## config.mk

```make
export PLATFORM = asap7
export DESIGN_NAME = uart_tx_ctrl
export DESIGN_NICKNAME = d
export VERILOG_FILES = /design/src/rtl/uart_pkg.sv /design/src/rtl/uart_byte_fifo.sv /design/src/rtl/uart_tx_ctrl.sv
export SDC_FILE = /design/constraint.sdc
export NUM_CORES = 1
export LEC_CHECK = 0
export BUFFER_PORTS_ARGS = -buffer_cell BUFx4_ASAP7_75t_R
export CORE_MARGIN = 1
export CORE_UTILIZATION = 45
export CORNER = TC
export DETAILED_ROUTE_END_ITERATION = 16
export GPL_ROUTABILITY_DRIVEN = 0
export PLACE_DENSITY_LB_ADDON = 0.12
export SETUP_SLACK_MARGIN = 10.0
export SLEW_MARGIN = 15
export SYNTH_ARGS = -nofsm -noshare
export SYNTH_HDL_FRONTEND = slang
export SYNTH_HIERARCHICAL = 1
export SYNTH_MINIMUM_KEEP_SIZE = 0
export SYNTH_SLANG_ARGS = --single-unit
```

## constraint.sdc

```tcl
# times in ps, capacitances in fF
create_clock -name clk -period 1285 [get_ports clk]
set_input_delay 192.75 -clock clk [delete_from_list [all_inputs] [get_ports clk]]
set_output_delay 192.75 -clock clk [all_outputs]
set_load 5 [all_outputs]
```

## src/rtl/uart_pkg.sv

```systemverilog
// Shared definitions for the buffered UART transmitter: FSM state encoding,
// data width and baud-timing helpers.
package uart_pkg;

  localparam int unsigned UART_DATA_WIDTH = 8;

  typedef enum logic [2:0] {
    ST_IDLE   = 3'd0,
    ST_START  = 3'd1,
    ST_DATA   = 3'd2,
    ST_PARITY = 3'd3,
    ST_STOP   = 3'd4
  } uart_tx_state_e;

  function automatic int unsigned calc_clks_per_bit(input int unsigned clk_freq,
                                                    input int unsigned baud_rate);
    return clk_freq / baud_rate;
  endfunction

  function automatic int unsigned calc_baud_cnt_w(input int unsigned clks_per_bit);
    return (clks_per_bit < 2) ? 1 : $clog2(clks_per_bit);
  endfunction

endpackage

```

## src/rtl/uart_byte_fifo.sv

```systemverilog
// Show-ahead byte FIFO; writes while full are dropped, the head entry is
// visible on rd_data_o whenever empty_o is low.
module uart_byte_fifo import uart_pkg::*; #(
  parameter int unsigned WIDTH = UART_DATA_WIDTH,
  parameter int unsigned DEPTH = 16
) (
  input  logic             clk_i,
  input  logic             rst_i,
  input  logic             wr_i,
  input  logic [WIDTH-1:0] wr_data_i,
  input  logic             rd_i,
  output logic [WIDTH-1:0] rd_data_o,
  output logic             full_o,
  output logic             empty_o
);

  localparam int unsigned PTR_W = $clog2(DEPTH);
  localparam int unsigned CNT_W = PTR_W + 1;

  logic [WIDTH-1:0] mem_q [DEPTH];
  logic [PTR_W-1:0] wr_ptr_q, wr_ptr_d;
  logic [PTR_W-1:0] rd_ptr_q, rd_ptr_d;
  logic [CNT_W-1:0] count_q, count_d;
  logic             push;
  logic             pop;

  assign full_o    = (count_q == CNT_W'(DEPTH));
  assign empty_o   = (count_q == '0);
  assign push      = wr_i & ~full_o;
  assign pop       = rd_i & ~empty_o;
  assign rd_data_o = mem_q[rd_ptr_q];

  always_comb begin
    wr_ptr_d = wr_ptr_q;
    rd_ptr_d = rd_ptr_q;
    count_d  = count_q;
    if (push) wr_ptr_d = wr_ptr_q + 1'b1;
    if (pop)  rd_ptr_d = rd_ptr_q + 1'b1;
    case ({push, pop})
      2'b10:   count_d = count_q + 1'b1;
      2'b01:   count_d = count_q - 1'b1;
      default: count_d = count_q;
    endcase
  end

  always_ff @(posedge clk_i or posedge rst_i) begin
    if (rst_i) begin
      wr_ptr_q <= '0;
      rd_ptr_q <= '0;
      count_q  <= '0;
    end else begin
      wr_ptr_q <= wr_ptr_d;
      rd_ptr_q <= rd_ptr_d;
      count_q  <= count_d;
    end
  end

  // Storage carries no reset; validity is tracked by count_q alone.
  always_ff @(posedge clk_i) begin
    if (push) mem_q[wr_ptr_q] <= wr_data_i;
  end

endmodule

```

## src/rtl/uart_tx_ctrl.sv

```systemverilog
// Buffered 8N1 UART transmitter fed by a write-strobe byte stream.
// Define UART_TX_PARITY_EN to insert an even-parity bit (8E1 frames).
module uart_tx_ctrl #(
  parameter int unsigned CLK_FREQ        = 50_000_000,
  parameter int unsigned BAUD_RATE       = 115_200,
  parameter int unsigned UART_DATA_WIDTH = 8,
  parameter int unsigned FIFO_DEPTH      = 16
) (
  input  logic                       clk,
  input  logic                       rst,
  input  logic [UART_DATA_WIDTH-1:0] data_byte,
  input  logic                       we,
  output logic                       tx,
  output logic                       busy,
  output logic                       full,
  output logic                       overflow
);

  import uart_pkg::*;

  localparam int unsigned CLKS_PER_BIT = calc_clks_per_bit(CLK_FREQ, BAUD_RATE);
  localparam int unsigned CNT_W        = calc_baud_cnt_w(CLKS_PER_BIT);
  localparam logic [CNT_W-1:0] BIT_LAST = CNT_W'(CLKS_PER_BIT - 1);
  localparam logic [2:0]       LAST_IDX = 3'(UART_DATA_WIDTH - 1);

  if (CLKS_PER_BIT < 2) begin : g_bad_baud
    $error("uart_tx_ctrl: CLK_FREQ / BAUD_RATE must be at least 2");
  end
  if ((FIFO_DEPTH < 8) || ((FIFO_DEPTH & (FIFO_DEPTH - 1)) != 0)) begin : g_bad_depth
    $error("uart_tx_ctrl: FIFO_DEPTH must be a power of 2 and at least 8");
  end
  if (UART_DATA_WIDTH != uart_pkg::UART_DATA_WIDTH) begin : g_bad_width
    $error("uart_tx_ctrl: UART_DATA_WIDTH must be 8");
  end

  uart_tx_state_e             state_q, state_d;
  logic [CNT_W-1:0]           cnt_q, cnt_d;
  logic [2:0]                 idx_q, idx_d;
  logic [UART_DATA_WIDTH-1:0] sh_q, sh_d;
  logic                       tx_q, tx_d;
  logic                       ovf_q, ovf_d;
`ifdef UART_TX_PARITY_EN
  logic                       par_q, par_d;
`endif

  logic                       load;
  logic                       bit_end;
  logic                       fifo_empty;
  logic                       fifo_full;
  logic [UART_DATA_WIDTH-1:0] fifo_head;

  uart_byte_fifo #(
    .WIDTH (UART_DATA_WIDTH),
    .DEPTH (FIFO_DEPTH)
  ) u_fifo (
    .clk_i     (clk),
    .rst_i     (rst),
    .wr_i      (we),
    .wr_data_i (data_byte),
    .rd_i      (load),
    .rd_data_o (fifo_head),
    .full_o    (fifo_full),
    .empty_o   (fifo_empty)
  );

  assign bit_end  = (cnt_q == '0);
  assign tx       = tx_q;
  assign busy     = (state_q != ST_IDLE) | ~fifo_empty;
  assign full     = fifo_full;
  assign overflow = ovf_q;

  always_comb begin
    state_d = state_q;
    cnt_d   = cnt_q;
    idx_d   = idx_q;
    sh_d    = sh_q;
    tx_d    = tx_q;
    load    = 1'b0;
`ifdef UART_TX_PARITY_EN
    par_d   = par_q;
`endif

    if ((state_q != ST_IDLE) && !bit_end) cnt_d = cnt_q - 1'b1;

    case (state_q)
      ST_IDLE: begin
        tx_d = 1'b1;
        load = ~fifo_empty;
      end
      ST_START: begin
        if (bit_end) begin
          tx_d    = sh_q[0];
          sh_d    = sh_q >> 1;
          idx_d   = '0;
          cnt_d   = BIT_LAST;
          state_d = ST_DATA;
        end
      end
      ST_DATA: begin
        if (bit_end) begin
          cnt_d = BIT_LAST;
          if (idx_q == LAST_IDX) begin
`ifdef UART_TX_PARITY_EN
            tx_d    = par_q;
            state_d = ST_PARITY;
`else
            tx_d    = 1'b1;
            state_d = ST_STOP;
`endif
          end else begin
            tx_d  = sh_q[0];
            sh_d  = sh_q >> 1;
            idx_d = idx_q + 3'd1;
          end
        end
      end
`ifdef UART_TX_PARITY_EN
      ST_PARITY: begin
        if (bit_end) begin
          tx_d    = 1'b1;
          cnt_d   = BIT_LAST;
          state_d = ST_STOP;
        end
      end
`endif
      ST_STOP: begin
        if (bit_end) begin
          if (!fifo_empty) begin
            load = 1'b1;
          end else begin
            tx_d    = 1'b1;
            state_d = ST_IDLE;
          end
        end
      end
      default: begin
        tx_d    = 1'b1;
        state_d = ST_IDLE;
      end
    endcase

    // IDLE and end-of-STOP share one frame-launch path so back-to-back frames have no gap.
    if (load) begin
      sh_d    = fifo_head;
      tx_d    = 1'b0;
      cnt_d   = BIT_LAST;
      idx_d   = '0;
      state_d = ST_START;
`ifdef UART_TX_PARITY_EN
      par_d   = ^fifo_head;
`endif
    end
  end

  assign ovf_d = ovf_q | (we & fifo_full);

  always_ff @(posedge clk or posedge rst) begin
    if (rst) begin
      state_q <= ST_IDLE;
      cnt_q   <= '0;
      idx_q   <= '0;
      sh_q    <= '0;
      tx_q    <= 1'b1;
      ovf_q   <= 1'b0;
`ifdef UART_TX_PARITY_EN
      par_q   <= 1'b0;
`endif
    end else begin
      state_q <= state_d;
      cnt_q   <= cnt_d;
      idx_q   <= idx_d;
      sh_q    <= sh_d;
      tx_q    <= tx_d;
      ovf_q   <= ovf_d;
`ifdef UART_TX_PARITY_EN
      par_q   <= par_d;
`endif
    end
  end

endmodule

```

==> results of run 1 <==
## registers in the layout (all words and copies together), names as in the netlist, 3 cells and up
name and flops:
u_fifo/wr_ptr_q 4, u_fifo/count_q 5, sh_q 8, state_q 3, idx_q 3, u_fifo/rd_ptr_q 4
u_fifo/mem_q 128, cnt_q 9
## layout make-up
class	count	area share, %
tie	38	1.27
multi-input combinational	575	43.6
sequential	166	39.4
inverter	162	5.40
clock inverter	14	2.50
timing repair buffer	21	2.18
clock buffer	18	2.90
tap	120	2.67
## placed cells by master, fill, tap and decap left out, types with 15 or more instances in the layout
cell type / netlist / routed
INVx1_ASAP7_75t_R: 162 / 162
AND3x1_ASAP7_75t_R: 139 / 139
AO21x1_ASAP7_75t_R: 137 / 137
DFFHQNx1_ASAP7_75t_R: 128 / 128
NAND2x1_ASAP7_75t_R: 93 / 93
OA211x2_ASAP7_75t_R: 66 / 66
DFFASRHQNx1_ASAP7_75t_R: 38 / 38
TIEHIx1_ASAP7_75t_R: 2 / 38
AND2x2_ASAP7_75t_R: 18 / 18
BUFx10_ASAP7_75t_R: 0 / 16
OA33x2_ASAP7_75t_R: 16 / 16
BUFx4_ASAP7_75t_R: 7 / 15
## kinds of logic after synthesis
| logic type | count (synthesis) | synth area share, % |
|---|---|---|
| XOR/XNOR | 15 | 1.97 |
| adder cells (fa/ha/maj) | 2 | 0.334 |
| buffers and inverters | 231 | 10.8 |
| AND/OR/NAND/NOR | 297 | 21.9 |
| other | 2 | 0.0716 |
| flip-flops | 166 | 42.3 |
| AO/OA/AOI/OAI | 261 | 22.6 |
## worst min-delay path by stage
| stage | start | to | cells past startpoint |
|---|---|---|---|
| after floorplan | sh_q[2]$_DFFE_PP0P_ | sh_q[2]$_DFFE_PP0P_ | 1 |
| after global placement | sh_q[4]$_DFFE_PP0P_ | sh_q[4]$_DFFE_PP0P_ | 1 |
| after detailed placement | sh_q[2]$_DFFE_PP0P_ | sh_q[2]$_DFFE_PP0P_ | 1 |
| after CTS | sh_q[2]$_DFFE_PP0P_ | sh_q[2]$_DFFE_PP0P_ | 1 |
| after global routing | sh_q[3]$_DFFE_PP0P_ | sh_q[3]$_DFFE_PP0P_ | 1 |
| final | sh_q[2]$_DFFE_PP0P_ | sh_q[2]$_DFFE_PP0P_ | 1 |
## where the power goes
part / leakage (nW) / total, mW / switching (mW) / internal, mW
registers: 35.4 / 0.291 / 0.0349 / 0.256
clock network: 8.09 / 0.144 / 0.0730 / 0.0709
logic: 67.6 / 0.206 / 0.106 / 0.100
total: 111 / 0.641 / 0.214 / 0.427
## metal layers
layer / GRT usage, % / wire length, um
M2: 22.7 / 1130
M3: 17.9 / 1240
M4: 1.96 / 163
M5: 1.39 / 23
M6: 0 / 0
M7: 0 / 0
## stage by stage
stage	total power [mW]	util (%)	setup WS, ps
2_1_floorplan	0.482	-	807
3_3_place_gp	0.501	46.3	766
3_5_place_dp	0.501	46.3	755
4_1_cts	0.642	49.0	748
5_1_grt	0.661	49.3	728
6_report	0.641	49.3	748
==> out/summary.json, run 1 <==
{
  "run_status": "finished clean",
  "crit_end": "u_fifo/count_q[3]$_DFFE_PP0P_",
  "worstSetupStartpointType": "flop",
  "via_count": 8249,
  "async_flop_share_pct": 22.9,
  "critical_path.top_delay_family": "simple AND/OR/NAND/NOR gates",
  "cts_hold_buffers": 0,
  "crit_top_cell": "INVx1_ASAP7_75t_R",
  "die-area_um2": 341,
  "netlist_top_cells_count": "INVx1_ASAP7_75t_R (162), AND3x1_ASAP7_75t_R (139), AO21x1_ASAP7_75t_R (137)",
  "layout_worst_path_cycle_share_pct": 41.8,
  "syn-cell-area_um2": 122,
  "launching_instance_or_port_of_the_critical_path": "u_fifo/count_q[2]$_DFFE_PP0P_",
  "dp_cells": 1080,
  "cts_setup_buffers": 0,
  "hold_path_class": "reg -> reg",
  "r2r-end": "u_fifo/count_q[3]$_DFFE_PP0P_",
  "clockRootBuffer": "BUFx4_ASAP7_75t_R",
  "cp.depth": 14,
  "maxCapViolCount": 0,
  "drc": 0,
  "dp.final_hpwl_um": 1590,
  "core_region_area_um2": 266,
  "global_route_wire_length_before_repair_um": 3880,
  "critical-path-slowest-cell": "DFFASRHQNx1_ASAP7_75t_R",
  "grtUsageTotal_pct": 9.00,
  "clock_latency_ps": 88,
  "fin_nets": 994,
  "crit_path_end_kind": "flop",
  "layout_min_cycle_time_ps": 537,
  "critical_path.max_fanout": 26,
  "synth.yosys.seq_area_share_pct": 42.3,
  "setup_viol": 0,
  "postCtsResizedCells": 0,
  "synth_cell_types": 44,
  "clock_transition_at_the_registers_of_the_reported_paths_ps": 18,
  "final_layout_size_suffix_gt1_share_pct": 19.8,
  "cts-htree-levels": 4,
  "synth_largest_area_cell": "DFFHQNx1_ASAP7_75t_R",
  "yosys_warnings": 33,
  "cts_max_path_buffers": 2,
  "power.density_cell_area_nw_per_um2": 4890,
  "grt_setup_unrepaired": "false",
  "drt-total-wl_um": 2560,
  "fin_area_um2": 131,
  "ys_seq_elements": 166,
  "crit-reg2reg-launch": "u_fifo/count_q[2]$_DFFE_PP0P_",
  "criticalPathCategory": "reg -> reg",
  "initial_core_utilization_pct": 46.0,
  "cells_along_the_critical_path": "AND4x2 > NAND2x1 > INVx1 > INVx1 > AND3x2 > OA21x2 > AND2x2 > FAx1 > INVx1 > FAx1 > NAND2x1 > OA221x2 > AO31x2 > XNOR2x2",
  "floorplan.rows": 60,
  "cp_num_buf_inv": 3,
  "drt-wirelength-per-cell_um": 2.30,
  "cp_slowest_stage_delay_ps": 72,
  "crit_arrival_ps": 603,
  "static_leakage_nw": 111,
  "tns_ps": 0,
  "top_level_ports": 15,
  "tritoncts": "built",
  "grt_pass1_vias": 7157,
  "route.detailed.vias_per_inst": 7.40,
  "r2r_setup_slack_ps": 748,
  "numPortBuffers": 14,
  "r2r_cells": 14,
  "fin_skew_ps": 8.36,
  "cell_count_after_synthesis": 974,
  "synth_area_leaders": "DFFHQNx1_ASAP7_75t_R (31%), DFFASRHQNx1_ASAP7_75t_R (12%), AND3x1_ASAP7_75t_R (9.9%)",
  "final-instance-count-excl-fill": 1114,
  "multi_input_area_um2": 57.2,
  "timing.final.max_slew_violations": 0,
  "grt_start_max_net_pins": 131,
  "die_h_um": 18.5,
  "vdd.ir_drop.worst_mv": 1.50,
  "grt_overflow_total": 0,
  "detailedRoute.firstIterationViolations": 207,
  "syn2layout_area_growth_pct": 7.33,
  "max-slew-margin-rel_pct": 29.7,
  "drtAntennaViolNets": 0,
  "chipWidth_um": 18.5,
  "maxClockFrequency_mhz": 1860,
  "firstDrtPassIters": 4,
  "diode_insertion_count_for_antenna_repair": 0,
  "postSynth.topFlopCell": "DFFHQNx1_ASAP7_75t_R",
  "hold_violations": 0,
  "placed_area_um2": 123,
  "post-synth-top-area-fraction_pct": 30.5,
  "syn_avg_cell_area_um2": 0.125,
  "worst_slew_pin_slew_ps": 225,
  "yosysMostFrequentCell": "INVx1_ASAP7_75t_R",
  "cts_buffers": 17,
  "required_ps": 1351,
  "fill_cells": 1402,
  "finalHoldWorstSlack_ps": 55.4,
  "final-seq-area_um2": 51.7,
  "clock-sinks": 166
}
Note: power is estimated with default switching activity, not from simulation.
==> run 2, diff against run 1 <==
Clock period 1285 ps to 560 ps, I/O delays scaled along.
==> out/summary.json, run 2 (synthesis results as in run 1) <==
{
  "run_status": "finished clean",
  "r2r_cells": 14,
  "via_count": 8272,
  "regMostFlops": "u_fifo/mem_q",
  "maxClockFrequency_mhz": 2070,
  "grt_start_max_net_pins": 87,
  "r2r_setup_slack_ps": 76,
  "criticalPathCategory": "reg -> reg",
  "hold_violations": 0,
  "grt_pass1_vias": 7266,
  "firstDrtPassIters": 4,
  "setup_viol": 0,
  "crit-reg2reg-launch": "u_fifo/count_q[2]$_DFFE_PP0P_",
  "final-instance-count-excl-fill": 1115,
  "grt_overflow_total": 0,
  "largest_registers": "u_fifo/mem_q x128, cnt_q x9, sh_q x8",
  "cts_max_path_buffers": 2,
  "clockRootBuffer": "BUFx4_ASAP7_75t_R",
  "floorplan.rows": 60,
  "diode_insertion_count_for_antenna_repair": 0,
  "max-slew-margin-rel_pct": 28.6,
  "mostFrequentLayoutCells": "INVx1_ASAP7_75t_R (162), AND3x1_ASAP7_75t_R (139), AO21x1_ASAP7_75t_R (137)",
  "drc": 0,
  "syn2layout_area_growth_pct": 6.44,
  "top_level_ports": 15,
  "cts_buffers": 17,
  "chipWidth_um": 18.5,
  "clock_latency_ps": 88,
  "die_h_um": 18.5,
  "cts_hold_buffers": 0,
  "tns_ps": 0,
  "detailedRoute.firstIterationViolations": 259,
  "cts-htree-levels": 4,
  "cts_setup_buffers": 0,
  "fill_cells": 1439,
  "crit_arrival_ps": 550,
  "mostFrequentLayoutCell": "INVx1_ASAP7_75t_R",
  "numPortBuffers": 14,
  "fin_skew_ps": 7.68,
  "clock_transition_at_the_registers_of_the_reported_paths_ps": 18,
  "timing.final.max_slew_violations": 0,
  "global_route_wire_length_before_repair_um": 4000,
  "vdd.ir_drop.worst_mv": 3.11,
  "drtAntennaViolNets": 0,
  "initial_core_utilization_pct": 46.0,
  "clock-sinks": 166,
  "worstSetupStartpointType": "flop",
  "dp.final_hpwl_um": 1630,
  "final_layout_size_suffix_gt1_share_pct": 19.9,
  "tritoncts": "built",
  "drt-total-wl_um": 2590,
  "grt_setup_unrepaired": "false",
  "fin_nets": 995,
  "worst_slew_pin_slew_ps": 228,
  "power.density_cell_area_nw_per_um2": 11400,
  "postCtsResizedCells": 0,
  "hold_path_class": "in -> async",
  "core_region_area_um2": 266,
  "grtUsageTotal_pct": 9.26,
  "layout_min_cycle_time_ps": 484,
  "static_leakage_nw": 110,
  "drt-wirelength-per-cell_um": 2.33,
  "die-area_um2": 341,
  "critical_path.max_fanout": 10,
  "largest_register_ff_count": 128,
  "route.detailed.vias_per_inst": 7.42,
  "layout_worst_path_cycle_share_pct": 86.5,
  "required_ps": 626,
  "crit_path_end_kind": "flop",
  "r2r-end": "u_fifo/count_q[3]$_DFFE_PP0P_",
  "maxCapViolCount": 0,
  "dp_cells": 1083
}
-- run 2: cell type report --
type / instances / area, um2 / share of cell area (%)
Clock buffer: 20 / 4.45 / 3.42
Tie cell: 38 / 1.66 / 1.28
Clock inverter: 12 / 2.06 / 1.58
Tap cell: 120 / 3.50 / 2.69
Timing Repair Buffer: 22 / 2.36 / 1.82
Inverter: 162 / 7.09 / 5.45
Multi-Input combinational cell: 575 / 57.2 / 44.0
Sequential cell: 166 / 51.7 / 39.8
-- run 2: critical path: stages, from the launching register on --
cell                     delay, ps
DFFASRHQNx1_ASAP7_75t_R         72
AND4x2_ASAP7_75t_R              63
NAND2x1_ASAP7_75t_R             20
INVx1_ASAP7_75t_R               22
INVx1_ASAP7_75t_R               21
AND3x2_ASAP7_75t_R              24
OA21x2_ASAP7_75t_R              18
AND2x2_ASAP7_75t_R              26
FAx1_ASAP7_75t_R                27
INVx1_ASAP7_75t_R               21
FAx1_ASAP7_75t_R                47
NAND2x1_ASAP7_75t_R             18
OA221x2_ASAP7_75t_R             36
AO31x2_ASAP7_75t_R              22
XNOR2x2_ASAP7_75t_R             27
-- run 2: where the power goes --
group	total [mW]	internal [mW]	switching, mW
Sequential	0.669	0.588	0.0810
Clock	0.344	0.184	0.160
Combinational	0.472	0.230	0.242
Total	1.48	1.00	0.483
-- run 2: per-stage QoR --
stage	power [mW]	utilization, %	setup slack (ps)	area [um2]	hold WS (ps)
finish	1.48	48.9	75.8	130	30.7
global placement	1.15	46.5	95.1	124	56.1
global route	1.53	48.9	62.7	130	27.0
floorplan	1.11	-	81.6	124	54.4
detailed placement	1.15	46.5	84.9	124	56.6
CTS	1.49	48.9	79.8	130	30.0
-- run 2: worst max-delay path by stage --
| stage | startpoint | to | slack, ps | cells past startpoint |
|---|---|---|---|---|
| 5_1_grt | u_fifo/count_q[2]$_DFFE_PP0P_ | u_fifo/count_q[3]$_DFFE_PP0P_ | 63 | 14 |
| 6_report | u_fifo/count_q[2]$_DFFE_PP0P_ | u_fifo/count_q[3]$_DFFE_PP0P_ | 76 | 14 |
| 3_5_place_dp | u_fifo/count_q[2]$_DFFE_PP0P_ | u_fifo/count_q[3]$_DFFE_PP0P_ | 85 | 14 |
| 3_3_place_gp | u_fifo/count_q[2]$_DFFE_PP0P_ | u_fifo/count_q[3]$_DFFE_PP0P_ | 95 | 14 |
| 2_1_floorplan | u_fifo/count_q[2]$_DFFE_PP0P_ | u_fifo/count_q[3]$_DFFE_PP0P_ | 82 | 16 |
| 4_1_cts | u_fifo/count_q[2]$_DFFE_PP0P_ | u_fifo/count_q[3]$_DFFE_PP0P_ | 80 | 14 |
-- run 2: routing by layer --
layer / share of wire [%] / global-route usage (%) / up-vias / wire length [um]
M1: - / - / 3255 / -
M2: 43 / 23.7 / 4615 / 1120
M3: 47 / 17.7 / 373 / 1230
M4: 8.1 / 2.42 / 29 / 210
M5: 1.2 / 1.59 / 0 / 31
M6: 0 / 0 / 0 / 0
M7: 0 / 0 / - / 0
==> run 3, diff against run 2 <==
==> constraint.sdc (replaced) <==
# times in ps, capacitances in fF
create_clock -name clk -period 560 [get_ports clk]
set_input_delay 28 -clock clk [delete_from_list [all_inputs] [get_ports clk]]
set_output_delay 28 -clock clk [all_outputs]
set_load 5 [all_outputs]
==> out/summary.json, run 3 (synthesis results as in run 1) <==
{
  "drt-wirelength-per-cell_um": 2.26,
  "required_ps": 626,
  "criticalPathCategory": "reg -> reg",
  "run_status": "finished clean",
  "drtAntennaViolNets": 0,
  "static_leakage_nw": 112,
  "share_comb_of_total_power_pct": 31.7,
  "grt_overflow_total": 0,
  "grtUsageTotal_pct": 9.01,
  "regMostFlops": "u_fifo/mem_q",
  "largest_registers": "u_fifo/mem_q x128, cnt_q x9, sh_q x8",
  "setup_ws_ps": 84.2,
  "core_region_area_um2": 266,
  "detailedRoute.firstIterationViolations": 201,
  "placed_area_um2": 123,
  "largest_register_ff_count": 128,
  "cts_hold_buffers": 12,
  "dp.final_hpwl_um": 1620,
  "firstDrtPassIters": 4,
  "vdd.ir_drop.worst_mv": 3.69,
  "hold_path_class": "in -> reg",
  "global_route_wire_length_before_repair_um": 3910,
  "via_count": 8226,
  "post-place-ws_ps": 90.2,
  "layout_worst_path_cycle_share_pct": 85.0,
  "clock_latency_ps": 92,
  "tritoncts": "built",
  "final-instance-count-excl-fill": 1126,
  "cts_buffers": 17,
  "route.detailed.vias_per_inst": 7.31,
  "cts_setup_buffers": 0,
  "clock_transition_at_the_registers_of_the_reported_paths_ps": 19,
  "grt_start_max_net_pins": 131,
  "timing.final.max_slew_violations": 0,
  "postCtsResizedCells": 0,
  "layout_min_cycle_time_ps": 476,
  "cts_max_path_buffers": 2,
  "crit_path_end_kind": "flop",
  "crit_arrival_ps": 541,
  "chipWidth_um": 18.5,
  "syn2layout_area_growth_pct": 8.15,
  "mostFrequentLayoutCell": "INVx1_ASAP7_75t_R",
  "dp_cells": 1081,
  "p_switching_mw": 0.491,
  "initial_core_utilization_pct": 46.0,
  "total_power_mw": 1.49,
  "clock-sinks": 166,
  "drc": 0,
  "worst_slew_pin_slew_ps": 234,
  "grt_pass1_vias": 7196,
  "fin_skew_ps": 12.8,
  "cts-htree-levels": 4,
  "diode_insertion_count_for_antenna_repair": 0,
  "fin_nets": 1006,
  "top_level_ports": 15,
  "final_layout_size_suffix_gt1_share_pct": 20.8,
  "tns_ps": 0,
  "clockRootBuffer": "BUFx4_ASAP7_75t_R",
  "die_h_um": 18.5,
  "power.density_cell_area_nw_per_um2": 11300,
  "fin_area_um2": 132,
  "power_frac_clock_pct": 23.5,
  "switching_share_pct": 33.0,
  "finalHoldWorstSlack_ps": 4.92,
  "final_util_pct": 49.7,
  "critical_path.max_fanout": 10,
  "grt_setup_unrepaired": "false",
  "setup_viol": 0,
  "mostFrequentLayoutCells": "INVx1_ASAP7_75t_R (162), AND3x1_ASAP7_75t_R (139), AO21x1_ASAP7_75t_R (137)",
  "seq_power_share_pct": 44.8,
  "worstSetupStartpointType": "flop",
  "internal_power_mw": 1.00,
  "drt-total-wl_um": 2550,
  "floorplan.rows": 60,
  "max-slew-margin-rel_pct": 26.8,
  "die-area_um2": 341,
  "maxClockFrequency_mhz": 2100,
  "hold_violations": 0,
  "numPortBuffers": 14,
  "maxCapViolCount": 0
}
[run 3: area by class of cell]
type	instances	area (um2)
Fill cell	1432	134
Multi-Input combinational cell	575	57.2
Sequential cell	166	51.7
Inverter	162	7.09
Clock buffer	20	4.32
Timing Repair Buffer	33	3.50
Tap cell	120	3.50
Clock inverter	12	3.13
Tie cell	38	1.66
[run 3: critical path, cell delays in order, from the launching register on]
cell                     delay [ps]
DFFASRHQNx1_ASAP7_75t_R          69
AND4x2_ASAP7_75t_R               60
NAND2x1_ASAP7_75t_R              19
INVx1_ASAP7_75t_R                22
INVx1_ASAP7_75t_R                19
AND3x2_ASAP7_75t_R               23
OA21x2_ASAP7_75t_R               18
AND2x2_ASAP7_75t_R               25
FAx1_ASAP7_75t_R                 28
INVx1_ASAP7_75t_R                22
FAx1_ASAP7_75t_R                 46
NAND2x1_ASAP7_75t_R              17
OA221x2_ASAP7_75t_R              34
AO31x2_ASAP7_75t_R               21
XNOR2x2_ASAP7_75t_R              28
[run 3: final timing paths]
| kind | startpoint | end | slack [ps] | cells after the start |
|---|---|---|---|---|
| max | u_fifo/count_q[1]$_DFFE_PP0P_ | u_fifo/count_q[3]$_DFFE_PP0P_ | 84 | 14 |
| min | we | u_fifo/count_q[1]$_DFFE_PP0P_ | 5 | 5 |
| max reg2reg | u_fifo/count_q[1]$_DFFE_PP0P_ | u_fifo/count_q[3]$_DFFE_PP0P_ | 84 | 14 |
| min reg2reg | tx$_DFFE_PP1P_ | tx$_DFFE_PP1P_ | 56 | 1 |
| max in group asynchronous | rst | tx$_DFFE_PP1P_ | 436 | 3 |
| min in group asynchronous | rst | u_fifo/count_q[1]$_DFFE_PP0P_ | 8 | 4 |
[run 3: per-layer routing]
layer  wire, um  track usage, %  vias to the layer above
M4          167            2.29                       26
M3         1250            17.8                      317
M1            -               -                     3276
M5           29            1.60                        0
M7            0               0                        -
M6            0               0                        0
M2         1100            22.4                     4607
[run 3: power groups by stage]
stage,Combinational (mW),Sequential [mW],Clock [mW]
after floorplan,0.439,0.667,0
after global placement,0.468,0.681,0
after detailed placement,0.467,0.682,0
after CTS,0.472,0.669,0.351
after global routing,0.499,0.675,0.362
final,0.473,0.668,0.351
